===== src/rtl/hazard_sequencer.sv =====
// Pipeline hazard controller: load-use stalls, taken-branch flushes and
// multi-cycle MDU occupancy, with a saturating stall counter and a sticky timeout flag.
module hazard_sequencer #(
  parameter int unsigned MDU_TIMEOUT = 64
) (
  input  logic        clk_i,
  input  logic        rst_i,
  input  logic [4:0]  ID_rs,
  input  logic [4:0]  ID_rt,
  input  logic        ID_uses_rt,
  input  logic        ID_mdu_op,
  input  logic        IE_memread,
  input  logic [4:0]  IE_rt,
  input  logic        IE_branch_taken,
  input  logic        mdu_done,
  output logic        pc_write,
  output logic        IF_ID_write,
  output logic        IF_ID_flush,
  output logic        ID_EX_bubble,
  output logic        mdu_start,
  output logic        mdu_error,
  output logic [15:0] stall_cycles
);

  localparam logic S_RUN      = 1'b0;
  localparam logic S_MDU_WAIT = 1'b1;

  localparam logic [7:0] TMO_LAST = 8'(MDU_TIMEOUT - 1);

  logic        r_state;
  logic [7:0]  r_tmo_cnt;
  logic [15:0] r_stall_cnt;
  logic        r_mdu_error;

  logic        w_next_state;
  logic        w_load_use;
  logic        w_tmo_hit;
  logic        w_set_error;

  assign w_load_use = IE_memread && (IE_rt != 5'd0) &&
                      ((IE_rt == ID_rs) || (ID_uses_rt && (IE_rt == ID_rt)));
  assign w_tmo_hit  = (r_tmo_cnt == TMO_LAST);

  // Outputs are forced low while reset is held, independent of state.
  always_comb begin
    pc_write     = 1'b0;
    IF_ID_write  = 1'b0;
    IF_ID_flush  = 1'b0;
    ID_EX_bubble = 1'b0;
    mdu_start    = 1'b0;
    w_next_state = r_state;
    w_set_error  = 1'b0;
    if (rst_i) begin
      case (r_state)
        S_RUN: begin
          if (IE_branch_taken) begin
            IF_ID_flush  = 1'b1;
            ID_EX_bubble = 1'b1;
            pc_write     = 1'b1;
            IF_ID_write  = 1'b1;
          end else if (w_load_use) begin
            ID_EX_bubble = 1'b1;
          end else if (ID_mdu_op) begin
            mdu_start    = 1'b1;
            pc_write     = 1'b1;
            IF_ID_write  = 1'b1;
            w_next_state = S_MDU_WAIT;
          end else begin
            pc_write     = 1'b1;
            IF_ID_write  = 1'b1;
          end
        end
        default: begin
          if (mdu_done || w_tmo_hit) begin
            pc_write     = 1'b1;
            IF_ID_write  = 1'b1;
            w_next_state = S_RUN;
            w_set_error  = !mdu_done;
          end else begin
            ID_EX_bubble = 1'b1;
          end
        end
      endcase
    end
  end

  always_ff @(posedge clk_i or negedge rst_i) begin
    if (!rst_i) begin
      r_state     <= S_RUN;
      r_tmo_cnt   <= '0;
      r_stall_cnt <= '0;
      r_mdu_error <= 1'b0;
    end else begin
      r_state <= w_next_state;
      // Held at zero throughout RUN, so it is already clear on entry to MDU_WAIT.
      if (r_state == S_RUN)
        r_tmo_cnt <= '0;
      else
        r_tmo_cnt <= r_tmo_cnt + 8'd1;
      if (!pc_write && (r_stall_cnt != '1))
        r_stall_cnt <= r_stall_cnt + 16'd1;
      if (w_set_error)
        r_mdu_error <= 1'b1;
    end
  end

  assign mdu_error    = r_mdu_error;
  assign stall_cycles = r_stall_cnt;

endmodule


===== config.mk =====
export PLATFORM = ihp-sg13g2
export DESIGN_NAME = hazard_sequencer
export DESIGN_NICKNAME = d
export VERILOG_FILES = /design/src/rtl/hazard_sequencer.sv
export SDC_FILE = /design/constraint.sdc
export NUM_CORES = 1
export LEC_CHECK = 0
export BUFFER_PORTS_ARGS = -buffer_cell sg13g2_buf_2
export CAP_MARGIN = 20
export CORE_MARGIN = 20
export CORE_UTILIZATION = 35
export DETAILED_ROUTE_END_ITERATION = 10
export GPL_TIMING_DRIVEN = 0
export PLACE_DENSITY = 0.64
export SYNTH_ARGS = -nofsm -noshare
export SYNTH_HDL_FRONTEND = slang
export SYNTH_SLANG_ARGS = --single-unit

===== constraint.sdc =====
create_clock -name clk_i -period 3 [get_ports clk_i]
set_clock_uncertainty 0.05 [all_clocks]
set_input_delay 0.6 -clock clk_i [delete_from_list [all_inputs] [get_ports clk_i]]
set_output_delay 0.6 -clock clk_i [all_outputs]
set_load 0.02 [all_outputs]

# Word-level counts from Yosys, hierarchy flattened
# Index checks and enable logic that the tools add are counted.
dict set report classes {
  n_mux 23
  n_div 0
  n_eq_ne 4
  n_mul 0
  bitwise_logic 0
  order_cmp 0
  reduce_logical 9
  add_sub_neg 2
  shift 0
}
# cell n
set op_table {}
lappend op_table {{1-bit two-way mux} 22}
lappend op_table {{16-bit by 1-bit adder with 16-bit output, second input constant} 1}
lappend op_table {{16-bit != test, second input constant} 1}
lappend op_table {{5-bit equality test} 2}
lappend op_table {{8-bit by 1-bit adder with 8-bit output, second input constant} 1}
lappend op_table {{8-bit by 6-bit equality test with 1-bit output, second input constant} 1}
lappend op_table {{8-bit two-way mux} 1}
lappend op_table {{5-bit nonzero test} 1}
lappend op_table {{1-bit logical AND} 4}
lappend op_table {{1-bit logical NOT} 2}
lappend op_table {{1-bit logical OR} 2}
dict set report word_totals {
  latch_bits 0
  elab_cells 42
  memories 0
  out_inout_bits 22
  regBits 26
  ram_bits 0
  rom_bits 0
  inputBits 22
}

# Depth between registers and ports, before layout
dict set report logic_depth {
  word_depth 10
  ltp_mapped 8
  mapped_depth_nobuf 6
}

# Least setup slack after synthesis
# Ideal clock, no wire load.
dict set report synth_path {
  path_kind {input-to-output}
  start {input IE_rt[1]}
  end {output pc_write}
  t_arrival_ps 1529
  stages 8
  setup_slack_ps 821
  t_required_ps 2350
  path_buffers 3
  cell_sequence {xor2_1 > nor4_1 > a22oi_1 > o21ai_1 > buf_1 > buf_2 > inv_1 > buf_1}
}
dict set report synth_between {
  elab_chain_cells 8
  word_cells_on_any_way 11
  classes_between {eq/ne: 2; mux: 4; reduce/logical: 5}
}
# item line
set synth_rtl {}
lappend synth_rtl {{start: declaration} 13} ;# input logic [4:0] IE_rt,
lappend synth_rtl {{5-bit equality test} 41} ;# ((IE_rt == ID_rs) || (ID_uses_rt && (IE_rt == ID_rt)));
lappend synth_rtl {{1-bit logical AND} 41}
lappend synth_rtl {{1-bit logical OR} 41}
lappend synth_rtl {{1-bit logical AND (*)} 40} ;# assign w_load_use = IE_memread && (IE_rt != 5'd0) &&
lappend synth_rtl {{1-bit two-way mux (*) (4 in series)} --}
lappend synth_rtl {{end: declaration} 16} ;# output logic pc_write,
# Every way passes the cells marked *; elsewhere a longest branch is shown, timed or not.

# Worst setup path in the final report
dict set report layout_path {
  start {input rst_i}
  end {output pc_write}
}
dict set report layout_between {
  elab_chain_cells 1
}
# item line
set layout_rtl {}
lappend layout_rtl {{start: declaration} 7} ;# input logic rst_i,
lappend layout_rtl {{1-bit two-way mux} 53} ;# if (rst_i) begin
# No other way between the ends.

==> reports/metrics.cfg <==
[cts]
clock_sinks = 26
cts_max_path_buffers = 2
path_clk_slew_ns = 0.05
cts_root_buf = buf_4
post-cts-setup-buffers = 0
clkLatencyLatePin_ns = 0.19
cts_hold_buffers = 0
cts_buffers = 5
cts.htree.levels = 2
cts_resized = 0
cts_tree = built

[worst_hold_path]
min_path_type = flip-flop to flip-flop
whs_path_depth = 2

[route]
first_pass_iters = 4
first_iter_violations = 36
drc = 0
dr_total_vias = 1085
wl_per_cell_um = 25.4
wl_metal4_um = 27
vias_per_cell = 5.59
drt_wl_total_mm = 4.93
metal2_length_mm = 2.62
route.metal3.wl_mm = 2.29
final_antenna_net_count = 0

[sta]
final_max_slew_viol_count = 0
holdWs_ns = 0.239
setup_tns_ns = 0
hold_viol_final = 0
tightest_slew_ns = 0.232
layout_min_cycle_time_ns = 2.62
fin_crit_sh = 0.874
max_freq_mhz = 381
slew_headroom = 0.907
setup_viol = 0
rsz0062_at_grt = no
drv_fanout = 0

[floorplanning]
num_rows = 21
io_pins = 44
die_h_um = 124
tap_cells = 0
start_util = 0.373
die_area_sq_mm = 0.0154
design.core.area_sq_mm = 0.00663
die_w_um = 124

[power_and_ir_drop]
ir_worst_vdd_mv = 1.43
powerDensity_mw_per_mm2 = 298
p_leak_nw = 243

[setup_path]
required_ns = 2.35
critPathSlowestCell = buf_1
critPathKind = input pin to output pin
slowest_delay_ns = 0.23
cp_max_fo = 8
worstPathCellList = buf_2, buf_1, buf_1, inv_1, a21oi_1, o21ai_1, buf_1, buf_2, buf_1, inv_1, buf_1, buf_2
r2r_cells = 9
cp.arrival_ns = 1.97
crit_top_cell = buf_1
worstSetupStartpointType = input pin
cp-end-kind = output pin

[logic_synthesis]
yosys.cell_types.count = 24
syn_inst = 137
yosysSeqAreaShare = 0.515
synth_seq_cells = 26
yosysWarningCount = 1
netlist_area_sq_mm = 0.00247
syn-num-nets = 159
postSynthAreaPerCell_sq_um = 18.1

[cells_and_area]
final_common_cell = buf_2
final_cell_mix = buf_2 (44), dfrbpq_1 (26), xnor2_1 (18), xor2_1 (13), nor2_1 (13)
final.fill_count = 392
syn_to_final_growth_pct = 21.2
nNetsFinal = 216
final_util = 0.452
diodes = 0
layout-drive-gt1-share = 0.263

[global_routing]
antenna_found_initial = 0
grt_pass1_vias = 1133
gr-total-overflow = 0
grt_pass1_wl_mm = 7.57
track_usage = 0.0439
grt_max_degree = 9

[flow_run]
cap_violations = 0

[run_status]
status = complete, no violations

[placement]
dp_hpwl_mm = 4.02
port-buffer-count = 43
place_congestion = 0.611

-- power breakdown --
group,total [mW],internal [mW],switching [mW]
sequential,0.590,0.549,0.0406
clock,0.136,0.0636,0.0725
combinational,0.169,0.0786,0.0904
-- cell usage after synthesis --
cell type  count  share of area
dfrbpq_1      26           0.51
xnor2_1       18           0.11
nor2_1        13          0.038
xor2_1        13          0.076
nand4_1       10          0.044
and2_1         8          0.029
nand3_1        8          0.029
nand2_1        7          0.021
inv_1          6          0.013
and4_1         5          0.029
o21ai_1        5          0.018
buf_1          3         0.0088
a21oi_1        2         0.0073
nand2b_1       2         0.0073
nor4_1         2         0.0088
a22oi_1        1         0.0044
buf_2          1         0.0037
buf_4          1         0.0059
buf_8          1         0.0095
mux2_1         1         0.0073
nand3b_1       1         0.0051
nor3_1         1         0.0037
or2_1          1         0.0037
or4_1          1         0.0059
-- per-layer routing --
metal | part of all wire | track usage | vias up
Metal5 | 0 | 0 | -
Metal4 | 0.0055 | 0 | 0
Metal3 | 0.46 | 0.0708 | 6
Metal2 | 0.53 | 0.109 | 479
Metal1 | - | - | 600
-- flip-flops by register name (all words and copies together) (netlist names) --
register and flops:
mdu_error 1, r_state 1, r_tmo_cnt 8, stall_cycles 16
-- cell families (layout without fill, tap and decap cells) --
logic type      count (synthesis)  in the layout  synth area share
compound gates                  8              8            0.0300
xor+xnor                       31             31             0.182
mux                             1              1           0.00733
flops                          26             26             0.515
buf+inv                        12             69            0.0411
simple gates                   59             59             0.225
-- final timing paths --
check                                            start                            to  slack, ns
setup / recovery                                 rst_i                      pc_write       0.38
hold / removal                   mdu_error$_DFFE_PN0P_         mdu_error$_DFFE_PN0P_       0.24
setup reg to reg           stall_cycles[1]$_DFFE_PN0P_  stall_cycles[13]$_DFFE_PN0P_       1.16
hold reg to reg                  mdu_error$_DFFE_PN0P_         mdu_error$_DFFE_PN0P_       0.24
max in group asynchronous                        rst_i  stall_cycles[14]$_DFFE_PN0P_       1.83
min in group asynchronous                        rst_i   stall_cycles[0]$_DFFE_PN0P_       0.77
-- area by class of cell --
class	instances	area, sq um	area share
inverter	6	32.7	0.0109
clock inverter	2	10.9	0.00363
clock buffer	5	72.6	0.0242
timing repair buffer	50	441	0.147
buffer	6	68.9	0.0230
sequential	26	1270	0.425
multi-input combinational	99	1100	0.367
-- stage by stage --
stage	instances	power, mW	cell area (sq um)	worst slack, ns
after floorplan	137	0.685	2470	0.821
after global routing	194	0.933	3000	0.193
after global placement	180	0.756	2860	0.573
after detailed placement	187	0.767	2920	0.361
after CTS	194	0.903	3000	0.354
final	194	0.895	3000	0.379
-- worst max-delay path, delay by kind of cell --
family | cells | cell delay [ns]
buffers and inverters | 10 | 1.21
AOI/OAI and AO/OA | 2 | 0.15
No activity file was read; power rests on OpenSTA's default activity.
